### src/rtl/sar_search.sv
// sar_search: bit-serial successive-approximation (binary-search) engine.
// Drives the candidate operand of an external combinational magnitude
// comparator and narrows an inclusive [lo, hi] window from its lt/gt/eq
// flags until the target is hit or the window empties.
//
// Optional feature macro: SAR_FLAG_CHECK_EN
//   defined   - a non-one-hot flag vector in SEARCH aborts with err=1
//   undefined - flags decoded eq > lt > gt (all-zero counts as gt), err=0
//
// Ports:
//   clk     rising-edge clock
//   rst     synchronous active-high reset
//   start   begin a search (sampled only in IDLE)
//   cmp_lt  comparator flag: guess < target
//   cmp_gt  comparator flag: guess > target
//   cmp_eq  comparator flag: guess == target
//   guess   registered candidate to the comparator
//   busy    high while searching
//   done    one-cycle pulse when a search ends
//   found   target located (held until next start)
//   result  located value (held until next start)
//   steps   compare cycles used by the last search
//   err     illegal flag combination aborted the search
module sar_search #(
  parameter int unsigned N = 4
) (
  input  logic                   clk,
  input  logic                   rst,
  input  logic                   start,
  input  logic                   cmp_lt,
  input  logic                   cmp_gt,
  input  logic                   cmp_eq,
  output logic [N-1:0]           guess,
  output logic                   busy,
  output logic                   done,
  output logic                   found,
  output logic [N-1:0]           result,
  output logic [$clog2(N+2)-1:0] steps,
  output logic                   err
);

  localparam int unsigned SW = $clog2(N + 2);

  typedef enum logic [1:0] {StIdle, StSearch, StDone} state_e;

  state_e          state_q, state_d;
  logic [N:0]      lo_q, lo_d, hi_q, hi_d;
  logic [N-1:0]    guess_q, guess_d, result_q, result_d;
  logic [SW-1:0]   steps_q, steps_d;
  logic            busy_q, busy_d, done_q, done_d, found_q, found_d, err_q, err_d;

  logic            flag_bad, is_lt;
  logic [N:0]      lo_n, hi_n, mid_sum;

  always_comb begin
    state_d  = state_q;
    lo_d     = lo_q;
    hi_d     = hi_q;
    guess_d  = guess_q;
    result_d = result_q;
    steps_d  = steps_q;
    busy_d   = busy_q;
    done_d   = 1'b0;
    found_d  = found_q;
    err_d    = err_q;
    lo_n     = lo_q;
    hi_n     = hi_q;
    mid_sum  = '0;
`ifdef SAR_FLAG_CHECK_EN
    flag_bad = !$onehot({cmp_eq, cmp_lt, cmp_gt});
`else
    flag_bad = 1'b0;
`endif
    // Anything that is neither eq nor lt (including all-zero) narrows from above.
    is_lt    = !cmp_eq && cmp_lt;

    unique case (state_q)
      StIdle: begin
        if (start) begin
          lo_d     = '0;
          hi_d     = {1'b0, {N{1'b1}}};
          guess_d  = {1'b0, {(N-1){1'b1}}};
          steps_d  = '0;
          found_d  = 1'b0;
          result_d = '0;
          err_d    = 1'b0;
          busy_d   = 1'b1;
          state_d  = StSearch;
        end
      end
      StSearch: begin
        steps_d = steps_q + SW'(1);
        if (flag_bad) begin
          err_d   = 1'b1;
          found_d = 1'b0;
          busy_d  = 1'b0;
          done_d  = 1'b1;
          state_d = StDone;
        end else if (cmp_eq) begin
          result_d = guess_q;
          found_d  = 1'b1;
          busy_d   = 1'b0;
          done_d   = 1'b1;
          state_d  = StDone;
        end else begin
          if (is_lt) lo_n = {1'b0, guess_q} + (N+1)'(1);
          else       hi_n = {1'b0, guess_q} - (N+1)'(1);
          lo_d = lo_n;
          hi_d = hi_n;
          // hi_n[N] set means guess was 0 and hi wrapped to -1: window empty.
          if (hi_n[N] || (lo_n > hi_n)) begin
            found_d = 1'b0;
            busy_d  = 1'b0;
            done_d  = 1'b1;
            state_d = StDone;
          end else begin
            // lo, hi <= 2^N-1 here, so the sum fits in N+1 bits.
            mid_sum = lo_n + hi_n;
            guess_d = mid_sum[N:1];
          end
        end
      end
      StDone: begin
        state_d = StIdle;
      end
      default: state_d = StIdle;
    endcase
  end

  always_ff @(posedge clk) begin
    if (rst) begin
      state_q  <= StIdle;
      lo_q     <= '0;
      hi_q     <= '0;
      guess_q  <= '0;
      result_q <= '0;
      steps_q  <= '0;
      busy_q   <= 1'b0;
      done_q   <= 1'b0;
      found_q  <= 1'b0;
      err_q    <= 1'b0;
    end else begin
      state_q  <= state_d;
      lo_q     <= lo_d;
      hi_q     <= hi_d;
      guess_q  <= guess_d;
      result_q <= result_d;
      steps_q  <= steps_d;
      busy_q   <= busy_d;
      done_q   <= done_d;
      found_q  <= found_d;
      err_q    <= err_d;
    end
  end

  assign guess  = guess_q;
  assign busy   = busy_q;
  assign done   = done_q;
  assign found  = found_q;
  assign result = result_q;
  assign steps  = steps_q;
`ifdef SAR_FLAG_CHECK_EN
  assign err    = err_q;
`else
  assign err    = 1'b0;
`endif

endmodule

### config.mk
export PLATFORM = asap7
export DESIGN_NAME = sar_search
export DESIGN_NICKNAME = d
export VERILOG_FILES = /design/src/rtl/sar_search.sv
export SDC_FILE = /design/constraint.sdc
export NUM_CORES = 1
export LEC_CHECK = 0
export BUFFER_PORTS_ARGS = -buffer_cell BUFx3_ASAP7_75t_R
export CELL_PAD_IN_SITES_DETAIL_PLACEMENT = 0
export CELL_PAD_IN_SITES_GLOBAL_PLACEMENT = 1
export CORE_ASPECT_RATIO = 1.25
export CORE_MARGIN = 0.5
export CORE_UTILIZATION = 46
export CORNER = BC
export DETAILED_ROUTE_END_ITERATION = 8
export GPL_TIMING_DRIVEN = 0
export HOLD_SLACK_MARGIN = 6.0
export PLACE_DENSITY_LB_ADDON = 0.25
export SYNTH_ARGS = -nofsm -noshare
export SYNTH_HDL_FRONTEND = slang
export SYNTH_SLANG_ARGS = --single-unit
### constraint.sdc
# times in ps, capacitances in fF
create_clock -name clk -period 315 [get_ports clk]
set_input_delay 47.25 -clock clk [delete_from_list [all_inputs] [get_ports clk]]
set_output_delay 47.25 -clock clk [all_outputs]
set_load 2 [all_outputs]
; After elaboration in Yosys (flattened, before gate mapping)
; Index checks and enable logic that the tools add are counted.
[op_classes]
addsub = 4
magnitude_cmp = 1
eq_ne = 6
mux = 34
n_bitwise = 1
reduce_logical = 12
[op_table]
columns = op, count
row1 = 5-bit two-way mux, 10
row2 = 4-bit two-way mux, 5
row3 = 5-bit one-hot mux with 2 select lines, 2
row4 = 4-bit one-hot mux with 2 select lines, 2
row5 = 3-bit AND reduction, 3
row6 = 2-bit inequality test (second input constant), 4
row7 = 1-bit two-way mux, 7
row8 = 2-bit two-way mux, 3
row9 = 3-bit one-hot mux with 2 select lines, 1
row10 = 4-bit by 1-bit adder with 5-bit output (second input constant), 1
row11 = 5-bit adder, 1
row12 = 5-bit greater-than comparator, 1
row13 = 4-bit by 1-bit subtractor with 5-bit output (second input constant), 1
row14 = 1-bit one-hot mux with 2 select lines, 2
row15 = 2-bit one-hot mux with 2 select lines, 1
row16 = 2-bit AND reduction, 2
row17 = 4-bit AND reduction, 1
row18 = 3-bit by 1-bit adder with 3-bit output (second input constant), 1
row19 = 3-bit two-way mux, 1
row20 = 3-bit inequality test (second input constant), 1
row21 = 2-bit by 1-bit equality test with 1-bit output (second input constant), 1
row22 = 2-bit zero test, 1
row23 = 2-bit nonzero test, 1
row24 = 2-bit OR reduction, 1
row25 = 4 further kinds, 4
[totals]
regBits = 26
in_bits = 6
out_inout_bits = 15
word_cells = 67

; Logic depth before layout (Yosys ltp)
; Gate-level depths: netlist of the first run.
[logic_depth]
word_depth = 10
depth_mapped = 13

; Worst setup path after synthesis of the first run
; Ideal clock, no wire load.
[synth_timing]
kind = input to register
start = in cmp_eq
end = reg guess_q[3] (netlist: guess[3])
arrival_time_ps = 244.6
required_time_ps = 299.9
slack_ps = 55.2
cell_stages = 13
cell_sequence = BUFx6f -> INVx4 -> BUFx12f -> NAND2x2 -> BUFx6f -> OA21x2 -> OR2x2 -> FAx1 -> INVx1 -> FAx1 -> FAx1 -> XNOR2x2 -> AO31x2
[synth_via]
elab_chain_cells = 9
elab_cells_between_ends = 17
[synth_lines]
columns = item, line
row1 = "start, declared", 32  ; input logic cmp_eq,
row2 = 1-bit zero test, 75  ; is_lt = !cmp_eq && cmp_lt;
row3 = 1-bit logical AND, 75
row4 = 5-bit two-way mux, 106  ; if (is_lt) lo_n = {1'b0, guess_q} + (N+1)'(1);
row5 = 5-bit two-way mux, 99  ; end else if (cmp_eq) begin
row6 = 5-bit two-way mux, 77  ; unique case (state_q)
row7 = 5-bit adder / 5-bit greater-than comparator (equally long branches), "118, 111"
row8 = 4-bit two-way mux / 1-bit logical OR (equally long branches), 111  ; if (hi_n[N] || (lo_n > hi_n)) begin
row9 = 4-bit two-way mux / 2-bit inequality test (equally long branches), -
row10 = 4-bit one-hot mux with 2 select lines / 4-bit AND reduction (equally long branches), -
row11 = "end signal, assigned", 146  ; guess_q <= guess_d;
row12 = "end, declared", 48  ; logic [N-1:0] guess_q, guess_d, result_q, result_d;
; Parallel ways exist; a longest one is shown, timed or not. The select of a mux whose other input is x is not followed.
; A chain may end at the register's enable or synchronous reset.

; Final worst setup path of the first run
[layout_timing]
start = reg guess_q[0] (netlist: guess[0])
end = reg guess_q[3] (netlist: guess[3])
[layout_via]
elab_chain_cells = 8
elab_cells_between_ends = 16
[layout_lines]
columns = item, line
row1 = 4-bit by 1-bit adder with 5-bit output / 4-bit by 1-bit subtractor with 5-bit output (equally long branches), "106, 107"
row2 = 5-bit two-way mux, 106
row3 = 5-bit two-way mux, 99
row4 = 5-bit two-way mux, 77
row5 = 5-bit adder / 5-bit greater-than comparator (equally long branches), "118, 111"
row6 = 4-bit two-way mux / 1-bit logical OR (equally long branches), 111
row7 = 4-bit two-way mux / 2-bit inequality test (equally long branches), -
row8 = 4-bit one-hot mux with 2 select lines / 4-bit AND reduction (equally long branches), -
; Parallel ways exist; a longest one is shown, timed or not. The select of a mux whose other input is x is not followed.

==> flow_metrics.env, run 1 <==
export IMPL_timing_fmax_mhz=4091
export IMPL_cts_root_buf="BUFx2"
export IMPL_area_growth_syn_to_layout_pct=14.43
export IMPL_p_int_w=0.0002126
export IMPL_wl_m4_um=24
export IMPL_die_width_um=7.507
export IMPL_grt_pass1_vias=1653
export IMPL_required_ps=345
export IMPL_power_leakage_nw=17.57
export IMPL_ios=21
export IMPL_hp_class="input port to flop"
export IMPL_cts_htree_levels=1
export IMPL_drt_wirelength_per_cell_um=1.637
export IMPL_clkLatencyLatePin_ps=38
export IMPL_setup_viol=0
export IMPL_synth_ff_latch_count=26
export IMPL_core_area_um2=50.32
export IMPL_drv_slew=0
export IMPL_grt_setup_unrepaired="false"
export IMPL_max_slew_margin_pct=79.87
export IMPL_placed_cells=266
export IMPL_final_area_um2=27.86
export IMPL_path_clk_slew_ps=33
export IMPL_ys_seq_area_share_pct=31.14
export IMPL_drt_pass1_iterations=3
export IMPL_skew_ps=3.728
export IMPL_wl_m3_um=241
export IMPL_cap_violations=0
export IMPL_grt_overflow_total=0
export IMPL_io_buffers=17
export IMPL_ir_drop_mv=2.635
export IMPL_worst_slew_pin_slew_ps=64.42
export IMPL_path_class="flop to flop"
export IMPL_wl_m2_um=169
export IMPL_avgSynthCellArea_um2=0.1275
export IMPL_place_area_um2=27.53
export IMPL_synth_warnings=1
export IMPL_synth_cells=191
export IMPL_vias_per_cell=6.233
export IMPL_post_route_min_period_ps=244.4
export IMPL_postCtsSetupBuffers=0
export IMPL_p_switching_w=0.0001079
export IMPL_finalSetupTns_ps=0
export IMPL_cts_sink_count=26
export IMPL_gp_congestion=0.4978
export IMPL_numCtsBuffers=3
export IMPL_stdcell_count=270
export IMPL_clkPwrFrac_pct=18.6
export IMPL_dieArea_um2=68.57
export IMPL_drc=0
export IMPL_async_reset_ff_share_pct=0
export IMPL_grt_pass1_wl_um=752
export IMPL_drtIter0Drc=13
export IMPL_synth_flop_cell="DFFHQNx1"
export IMPL_ctsLongestPathBuffers=2
export IMPL_wl_um=442
export IMPL_vias=1683
export IMPL_initial_utilization_pct=48.39
export IMPL_drive_above_1_share_pct=36.79
export IMPL_hpwlAfterDp_um=338.2
export IMPL_num_antenna_cells=0
export IMPL_startpoint_type="flop"
export IMPL_worstPathArrival_ps=274
export IMPL_status="complete, no violations"
export IMPL_seq_power_share_pct=43.8
export IMPL_syn_area_um2=24.35
export IMPL_cts_resized=0
export IMPL_layout_nets=222
export IMPL_fp_row_count=29
export IMPL_pwr_share_comb_pct=37.6
export IMPL_fp_dieH_um=9.134
export IMPL_path_max_fanout=10
export IMPL_sw_frac_of_total_pct=33.67
export IMPL_synthesis_nets=200
export IMPL_final_hold_viol_count=0
export IMPL_ys_types=43
export IMPL_cts_tree="done"
export IMPL_ant_nets=0
export IMPL_cts_hold_buffers=0
export IMPL_grt_max_degree=15
export IMPL_p_per_area_nw_per_um2=11500
export IMPL_fin_crit_sh_pct=77.59
export IMPL_end_kind="flop"
export IMPL_grt_usage_pct=8.440
power groups by stage:
| stage | Clock, W | Sequential [W] | Combinational [W] |
|---|---|---|---|
| 6_report | 0.0000596 | 0.000140 | 0.000121 |
| 5_1_grt | 0.0000642 | 0.000141 | 0.000126 |
| 4_1_cts | 0.0000611 | 0.000140 | 0.000121 |
| 3_5_place_dp | 0 | 0.000145 | 0.000120 |
| 3_3_place_gp | 0 | 0.000145 | 0.000120 |
| 2_1_floorplan | 0 | 0.000145 | 0.000104 |
routing by layer:
metal | up-vias | part of all wire [%] | GRT usage, %
M1 | 676 | - | -
M6 | 0 | 0 | 0
M4 | 12 | 5.4 | 1.387
M7 | - | 0 | 0
M2 | 910 | 38 | 18.05
M5 | 0 | 1.4 | 1.679
M3 | 85 | 55 | 19.07
through the flow:
| step | utilization (%) | power [W] | hold slack (ps) | setup WS, ps |
|---|---|---|---|---|
| after floorplan | - | 0.0002481 | 37.92 | 55.24 |
| after global placement | 54.71 | 0.0002646 | 39.52 | 42.65 |
| after detailed placement | 54.71 | 0.0002654 | 39.94 | 42.95 |
| after CTS | 55.38 | 0.0003222 | 28.06 | 69.16 |
| after global routing | 55.38 | 0.0003308 | 28.29 | 57.96 |
| final | 55.38 | 0.0003205 | 28.40 | 70.58 |
final timing paths:
path,start,to,slack (ps),depth (start not counted)
worst max-delay path,guess[0],guess[3],71,11
worst min-delay path,cmp_eq,found,28,2
worst max register to register,guess[0],guess[3],71,11
worst min register to register,hi_q[2],hi_q[2],43,1
layout by cell type, fill, tap and decap left out, types with 2 or more instances in the layout:
| master | count |
|---|---|
| FAx1 | 3 |
| OAI21x1 | 4 |
| BUFx2 | 6 |
| OR2x2 | 3 |
| NOR2x1 | 7 |
| BUFx3 | 18 |
| AND3x1 | 11 |
| BUFx6f | 6 |
| AOI221x1 | 2 |
| NAND2x1 | 9 |
| AO21x1 | 11 |
| AOI211x1 | 2 |
| AO221x1 | 3 |
| OAI22x1 | 8 |
| DFFHQNx1 | 26 |
| OA21x2 | 6 |
| XNOR2x2 | 4 |
| OA211x2 | 5 |
| INVx1 | 30 |
| AND2x2 | 16 |
| OR3x1 | 7 |
| AO32x1 | 3 |
Yosys cell counts (2+ instances only):
library cell | n | area [um^2]
BUFx2 | 3 | 0.2187
INVx1 | 30 | 1.312
XNOR2x2 | 4 | 0.6415
FAx1 | 3 | 0.6124
AND3x1 | 11 | 0.9623
AO21x1 | 11 | 0.9623
OAI22x1 | 8 | 1.166
AOI221x1 | 2 | 0.4082
NOR2x1 | 7 | 0.6124
AO32x1 | 3 | 0.3499
OAI21x1 | 4 | 0.4666
OA21x2 | 6 | 0.6124
AOI211x1 | 2 | 0.3499
AND2x2 | 16 | 1.400
BUFx6f | 6 | 0.8748
NAND2x1 | 9 | 0.7873
DFFHQNx1 | 26 | 7.582
OA211x2 | 5 | 0.5832
AO221x1 | 3 | 0.4374
OR2x2 | 3 | 0.2624
OR3x1 | 7 | 0.6124
cell type report:
cell class                 instances  area, um^2
buffer                            12       1.764
fill                             267       22.45
multi-input combinational        120       13.50
sequential                        26       7.582
clock buffer                       4      0.3353
tap                               58       1.691
timing repair buffer              17       1.487
tie                                1     0.04374
inverter                          32       1.458
logic make-up (layout without fill, tap and decap cells):
| kind of cell | Yosys count | count (layout) | synth area share [%] |
|---|---|---|---|
| XOR/XNOR | 6 | 6 | 4.012 |
| AO/OA/AOI/OAI | 51 | 51 | 26.17 |
| buffers and inverters | 44 | 65 | 13.23 |
| adder cells (fa/ha/maj) | 3 | 3 | 2.515 |
| flip-flops | 26 | 26 | 31.14 |
| other | 1 | 1 | 0.1796 |
| AND/OR/NAND/NOR | 60 | 60 | 22.75 |
flip-flops by register name, summed over array words and instances (netlist names):
signal	cells
done	1
hi_q	5
steps	3
state_q	2
found	1
lo_q	5
result	4
busy	1
guess	4
worst max-delay path: stages, from the launching register on:
cell and delay [ps]:
DFFHQNx1 44, BUFx6f 18, INVx1 13, AND3x1 14
AO21x1 18, OR2x2 18, FAx1 15, INVx1 12
FAx1 22, FAx1 21, XNOR2x2 25, AO31x2 15
(Power assumes the default switching activity.)
==> run 2, diff against run 1 <==
- CORE_UTILIZATION: 46 -> 42
- clock period: 315 -> 220 ps (I/O delays scaled with it)
==> run 2 against run 1 <==
Compared with the run above: the run now ends with setup timing unresolved; utilization is 3.3 points lower; largest cell class unchanged; via count is 3.0% higher; combinational power is 62% higher; first-iteration DRC count increased to 2.7 times the previous value; critical path depth stayed put; non-clock buffer count grew 11; wire length increased by 2.0%; flip-flop and latch count stayed put; clock-buffer cell count stayed put; total power increased by 51%; clock power rose by 45%; worst hold slack worse by 17 ps.
==> flow_metrics.env, run 2 (same netlist as run 1, synthesis figures left out) <==
export IMPL_drt_wirelength_per_cell_um=1.582
export IMPL_drv_slew=0
export IMPL_drive_above_1_share_pct=42.15
export IMPL_status="complete, but fails checks"
export IMPL_grt_overflow_total=0
export IMPL_power_leakage_nw=19.16
export IMPL_grt_pass1_wl_um=760
export IMPL_stdcell_count=285
export IMPL_seq_power_share_pct=41.6
export IMPL_p_switching_w=0.0001608
export IMPL_setup_viol=8
export IMPL_path_clk_slew_ps=34
export IMPL_area_growth_syn_to_layout_pct=20.84
export IMPL_die_width_um=7.810
export IMPL_fp_row_count=31
export IMPL_clkLatencyLatePin_ps=39
export IMPL_core_area_um2=56.50
export IMPL_violations="setup timing"
export IMPL_fin_util_pct=52.08
export IMPL_path_common_cell="FAx1"
export IMPL_required_ps=250
export IMPL_routed_top_layer="M5"
export IMPL_reg2reg_from="guess[0]"
export IMPL_r2r_cells=11
export IMPL_cts_hold_buffers=0
export IMPL_drt_pass1_iterations=4
export IMPL_fp_dieH_um=9.513
export IMPL_initial_utilization_pct=43.10
export IMPL_grt_setup_unrepaired="true"
export IMPL_grt_max_degree=15
export IMPL_skew_ps=3.948
export IMPL_cap_violations=0
export IMPL_cts_tree="done"
export IMPL_path_max_fanout=7
export IMPL_crit_chain="BUFx6f > INVx4 > AND3x1 > AO21x1 > OR2x2 > FAx1 > INVx1 > FAx1 > FAx1 > XNOR2x2 > AO31x2"
export IMPL_cpPeakStageDelay_ps=44
export IMPL_startpoint_type="flop"
export IMPL_numCtsBuffers=3
export IMPL_worst_slew_pin_slew_ps=63.10
export IMPL_post_route_min_period_ps=239.9
export IMPL_final_cell_mix="INVx1, BUFx3, DFFHQNx1, AND2x2"
export IMPL_hp_start="cmp_eq"
export IMPL_vias_per_cell=6.081
export IMPL_wl_m4_um=22
export IMPL_p_int_w=0.0003227
export IMPL_placed_cells=270
export IMPL_hp_class="input port to flop"
export IMPL_layout_nets=233
export IMPL_drtIter0Drc=35
export IMPL_cts_root_buf="BUFx2"
export IMPL_grt_pass1_vias=1622
export IMPL_num_antenna_cells=0
export IMPL_n_fill_cell=315
export IMPL_hold_slack_ps=11.71
export IMPL_end_kind="flop"
export IMPL_r2r_slack_ps=-20
export IMPL_sw_frac_of_total_pct=33.26
export IMPL_worstReg2RegEnd="guess[3]"
export IMPL_wl_um=451
export IMPL_fin_crit_sh_pct=109.0
export IMPL_max_slew_margin_pct=80.28
export IMPL_endpoint="guess[3]"
export IMPL_cts_htree_levels=1
export IMPL_ant_nets=0
export IMPL_ctsLongestPathBuffers=2
export IMPL_p_per_area_nw_per_um2=16430
export IMPL_pwr_share_comb_pct=40.5
export IMPL_io_buffers=17
export IMPL_clkPwrFrac_pct=17.9
export IMPL_timing_fmax_mhz=4168
export IMPL_drc=0
export IMPL_vias=1733
export IMPL_hpwlAfterDp_um=348.6
export IMPL_ios=21
export IMPL_worst_path_max_delay_cell="DFFHQNx1"
export IMPL_reg_largest_list="hi_q x5, lo_q x5"
export IMPL_cts_sink_count=26
export IMPL_final_hold_viol_count=0
export IMPL_wl_m2_um=166
export IMPL_ir_drop_mv=3.283
export IMPL_fin_ws_ps=-19.91
export IMPL_worstPathArrival_ps=270
export IMPL_wl_m3_um=250
export IMPL_path_class="flop to flop"
export IMPL_grt_usage_pct=8.251
export IMPL_gp_congestion=0.5174
export IMPL_critPathLaunch="guess[0]"
export IMPL_dieArea_um2=74.30
==> run 2: power by group through the flow <==
| stage | Combinational, W | Clock, W | Sequential [W] |
|---|---|---|---|
| after detailed placement | 0.000175 | 0 | 0.000208 |
| after global routing | 0.000204 | 0.0000911 | 0.000202 |
| after global placement | 0.000175 | 0 | 0.000208 |
| after floorplan | 0.000151 | 0 | 0.000207 |
| after CTS | 0.000194 | 0.0000872 | 0.000201 |
| final | 0.000196 | 0.0000867 | 0.000201 |
==> run 2: timing repair <==
action                                  in CTS  in global routing
gates resized for setup                      4                  3
endpoints found under the setup margin       6                  9
pin swaps                                    9                 13
gates cloned                                 0                  0
setup buffers                               10                  2
endpoints found under the hold margin        0                  0
==> run 2: worst max-delay path, delay by kind of cell (launching register included) <==
kind,cells,cell delay (ps)
and+or+nand+nor,2,30
DFF,1,44
xor gates and xnor gates,1,25
adders and majority gates,3,60
AOI/OAI and AO/OA,2,33
buffers and inverters,3,36
==> run 2: layer usage <==
layer	GRT usage, %	vias up
M6	0	0
M7	0	-
M1	-	698
M2	17.51	960
M4	1.216	13
M3	18.67	62
M5	2.120	0
==> run 2: area by class of cell <==
type	instances	area, um^2	area share, %
inverter	32	1.531	5.203
timing repair buffer	29	2.654	9.019
tie	1	0.04374	0.1487
buffer	11	1.735	5.897
clock buffer	4	0.3353	1.140
tap	62	1.808	6.145
multi-input combinational	120	13.73	46.68
sequential	26	7.582	25.77
==> run 2: stage by stage <==
step / cell area, um^2 / total power [W] / setup WS [ps] / TNS, ps
after floorplan: 24.60 / 0.0003582 / -23.13 / -52.84
after global placement: 27.89 / 0.0003822 / -35.88 / -116.2
after detailed placement: 27.89 / 0.0003829 / -36.56 / -122.5
after CTS: 29.35 / 0.0004824 / -20.92 / -70.71
after global routing: 29.42 / 0.0004973 / -29.66 / -148.2
final: 29.42 / 0.0004835 / -19.91 / -83.90
==> run 2: worst min-delay path by stage <==
stage	depth (start not counted)	slack, ps	endpoint
6_report	2	12	found
2_1_floorplan	1	38	hi_q[1]
4_1_cts	2	11	found
5_1_grt	2	11	found
3_5_place_dp	1	40	hi_q[1]
3_3_place_gp	1	40	hi_q[1]
==> run 3, diff against run 2 <==
- RECOVER_POWER: default -> 100
- TNS_END_PERCENT: default -> 10
==> run 3 against run 2 <==
Compared with the run above: the flow still finishes with violations (setup timing); sequential power barely moved; first-iteration DRC count shrank 17%; clock skew decreased by 0.96 ps; largest power group unchanged; flip-flop and latch count stayed put; clock power fell by 17%; register-to-register slack improved by 4 ps; clock-buffer cell count shrank 1; combinational power decreased by 9.7%; cell count down 2.8%; via count decreased by 2.5%; utilization down 2.4 points; sequential share of layout area rose by 1.3 points; critical path type unchanged.
==> flow_metrics.env, run 3 (same netlist as run 1, synthesis figures left out) <==
export IMPL_n_fill_cell=305
export IMPL_area_growth_syn_to_layout_pct=15.21
export IMPL_final_cell_mix="INVx1, DFFHQNx1, BUFx2, AND2x2"
export IMPL_finalPower_w=0.0004500
export IMPL_timing_fmax_mhz=4231
export IMPL_startpoint_type="flop"
export IMPL_end_kind="flop"
export IMPL_fin_crit_sh_pct=107.4
export IMPL_cts_hold_buffers=0
export IMPL_layout_nets=226
export IMPL_p_per_area_nw_per_um2=16040
export IMPL_path_class="flop to flop"
export IMPL_path_clk_slew_ps=31
export IMPL_ir_drop_mv=3.692
export IMPL_drive_above_1_share_pct=39.07
export IMPL_required_ps=249
export IMPL_grt_max_degree=14
export IMPL_worstReg2RegEnd="guess[3]"
export IMPL_fin_ws_ps=-16.37
export IMPL_grt_pass1_wl_um=732
export IMPL_finalSetupTns_ps=-55.77
export IMPL_post_route_min_period_ps=236.4
export IMPL_violations="setup timing"
export IMPL_drv_slew=0
export IMPL_reg2reg_from="guess[0]"
export IMPL_power_leakage_nw=17.42
export IMPL_ant_nets=0
export IMPL_gp_congestion=0.5140
export IMPL_fp_row_count=31
export IMPL_worst_hold_path_endpoint="found"
export IMPL_final_hold_viol_count=0
export IMPL_drtIter0Drc=29
export IMPL_critPathLaunch="guess[0]"
export IMPL_wl_um=437
export IMPL_drt_wirelength_per_cell_um=1.578
export IMPL_hold_slack_ps=15.14
export IMPL_hpwlAfterDp_um=343.8
export IMPL_drt_pass1_iterations=4
export IMPL_max_slew_margin_pct=80.57
export IMPL_fin_util_pct=49.65
export IMPL_grt_setup_unrepaired="true"
export IMPL_r2r_cells=10
export IMPL_cts_root_buf="BUFx2"
export IMPL_setup_viol=6
export IMPL_mostFrequentLayoutCell="INVx1"
export IMPL_clkLatencyLatePin_ps=37
export IMPL_ctsLongestPathBuffers=2
export IMPL_initial_utilization_pct=43.10
export IMPL_grt_overflow_total=0
export IMPL_skew_ps=2.987
export IMPL_drc=0
export IMPL_hp_class="input port to flop"
export IMPL_die_width_um=7.810
export IMPL_cts_tree="done"
export IMPL_path_max_fanout=8
export IMPL_worst_slew_pin_slew_ps=62.17
export IMPL_vias=1690
export IMPL_vias_per_cell=6.101
export IMPL_hp_start="cmp_eq"
export IMPL_grt_usage_pct=7.840
export IMPL_num_antenna_cells=0
export IMPL_cts_htree_levels=1
export IMPL_core_area_um2=56.50
export IMPL_cts_sink_count=26
export IMPL_dp_worst_setup_slack_ps=-38.96
export IMPL_cap_violations=0
export IMPL_numCtsBuffers=3
export IMPL_dieArea_um2=74.30
export IMPL_r2r_slack_ps=-16
export IMPL_holdPathStages=2
export IMPL_status="complete, but fails checks"
export IMPL_ios=21
export IMPL_reg_largest_list="hi_q x5, lo_q x5"
export IMPL_worstPathArrival_ps=266
export IMPL_grt_pass1_vias=1631
export IMPL_fp_dieH_um=9.513
export IMPL_io_buffers=17
-- run 3: metrics by stage --
step,cell area (um^2),std cells
after floorplan,24.35,191
final,28.05,277
after CTS,28.17,276
after detailed placement,27.64,270
after global routing,28.05,277
after global placement,27.64,270
-- run 3: critical path, stage by stage (launching register included) --
cell and delay (ps):
DFFHQNx1 43, BUFx6f 17, XNOR2x2 28, AO21x1 18, INVx2 9, FAx1 14, INVx1 12, FAx1 18
FAx1 23, XNOR2x2 26, AO31x2 16
-- run 3: worst max path at each step --
stage | to | slack (ps) | cells after the start
2_1_floorplan | guess[3] | -26 | 13
3_3_place_gp | guess[3] | -38 | 13
3_5_place_dp | guess[3] | -39 | 13
4_1_cts | guess[3] | -20 | 11
5_1_grt | guess[3] | -25 | 10
6_report | guess[3] | -16 | 10
-- run 3: routing by layer --
layer,part of all wire (%),vias up,wire length [um],GRT usage [%]
M3,55,70,240,18.23
M1,-,685,-,-
M4,5.0,11,22,1.100
M2,38,924,166,16.33
M6,0,0,0,0
M7,0,-,0,0
M5,1.6,0,7,1.767
-- run 3: power breakdown --
group / internal (W) / switching (W) / total, W
registers: 0.000192 / 0.00000846 / 0.000201
clock network: 0.0000188 / 0.0000532 / 0.0000720
logic: 0.0000852 / 0.0000920 / 0.000177
-- run 3: area by class of cell --
class	count	area (um^2)	share of cell area [%]
well taps	62	1.808	6.445
flip-flops and latches	26	7.582	27.03
inverters	32	1.516	5.405
plain buffers	12	1.677	5.977
tie cells	1	0.04374	0.1559
multi-input cells	120	13.52	48.18
repair buffers	21	1.691	6.029
clock buffers	3	0.2187	0.7796
-- run 3: timing repair --
| action | 4_1_cts | 5_1_grt |
|---|---|---|
| setup buffers | 3 | 1 |
| gates resized for setup | 3 | 2 |
| endpoints found under the setup margin | 6 | 9 |
| pin swaps | 10 | 6 |
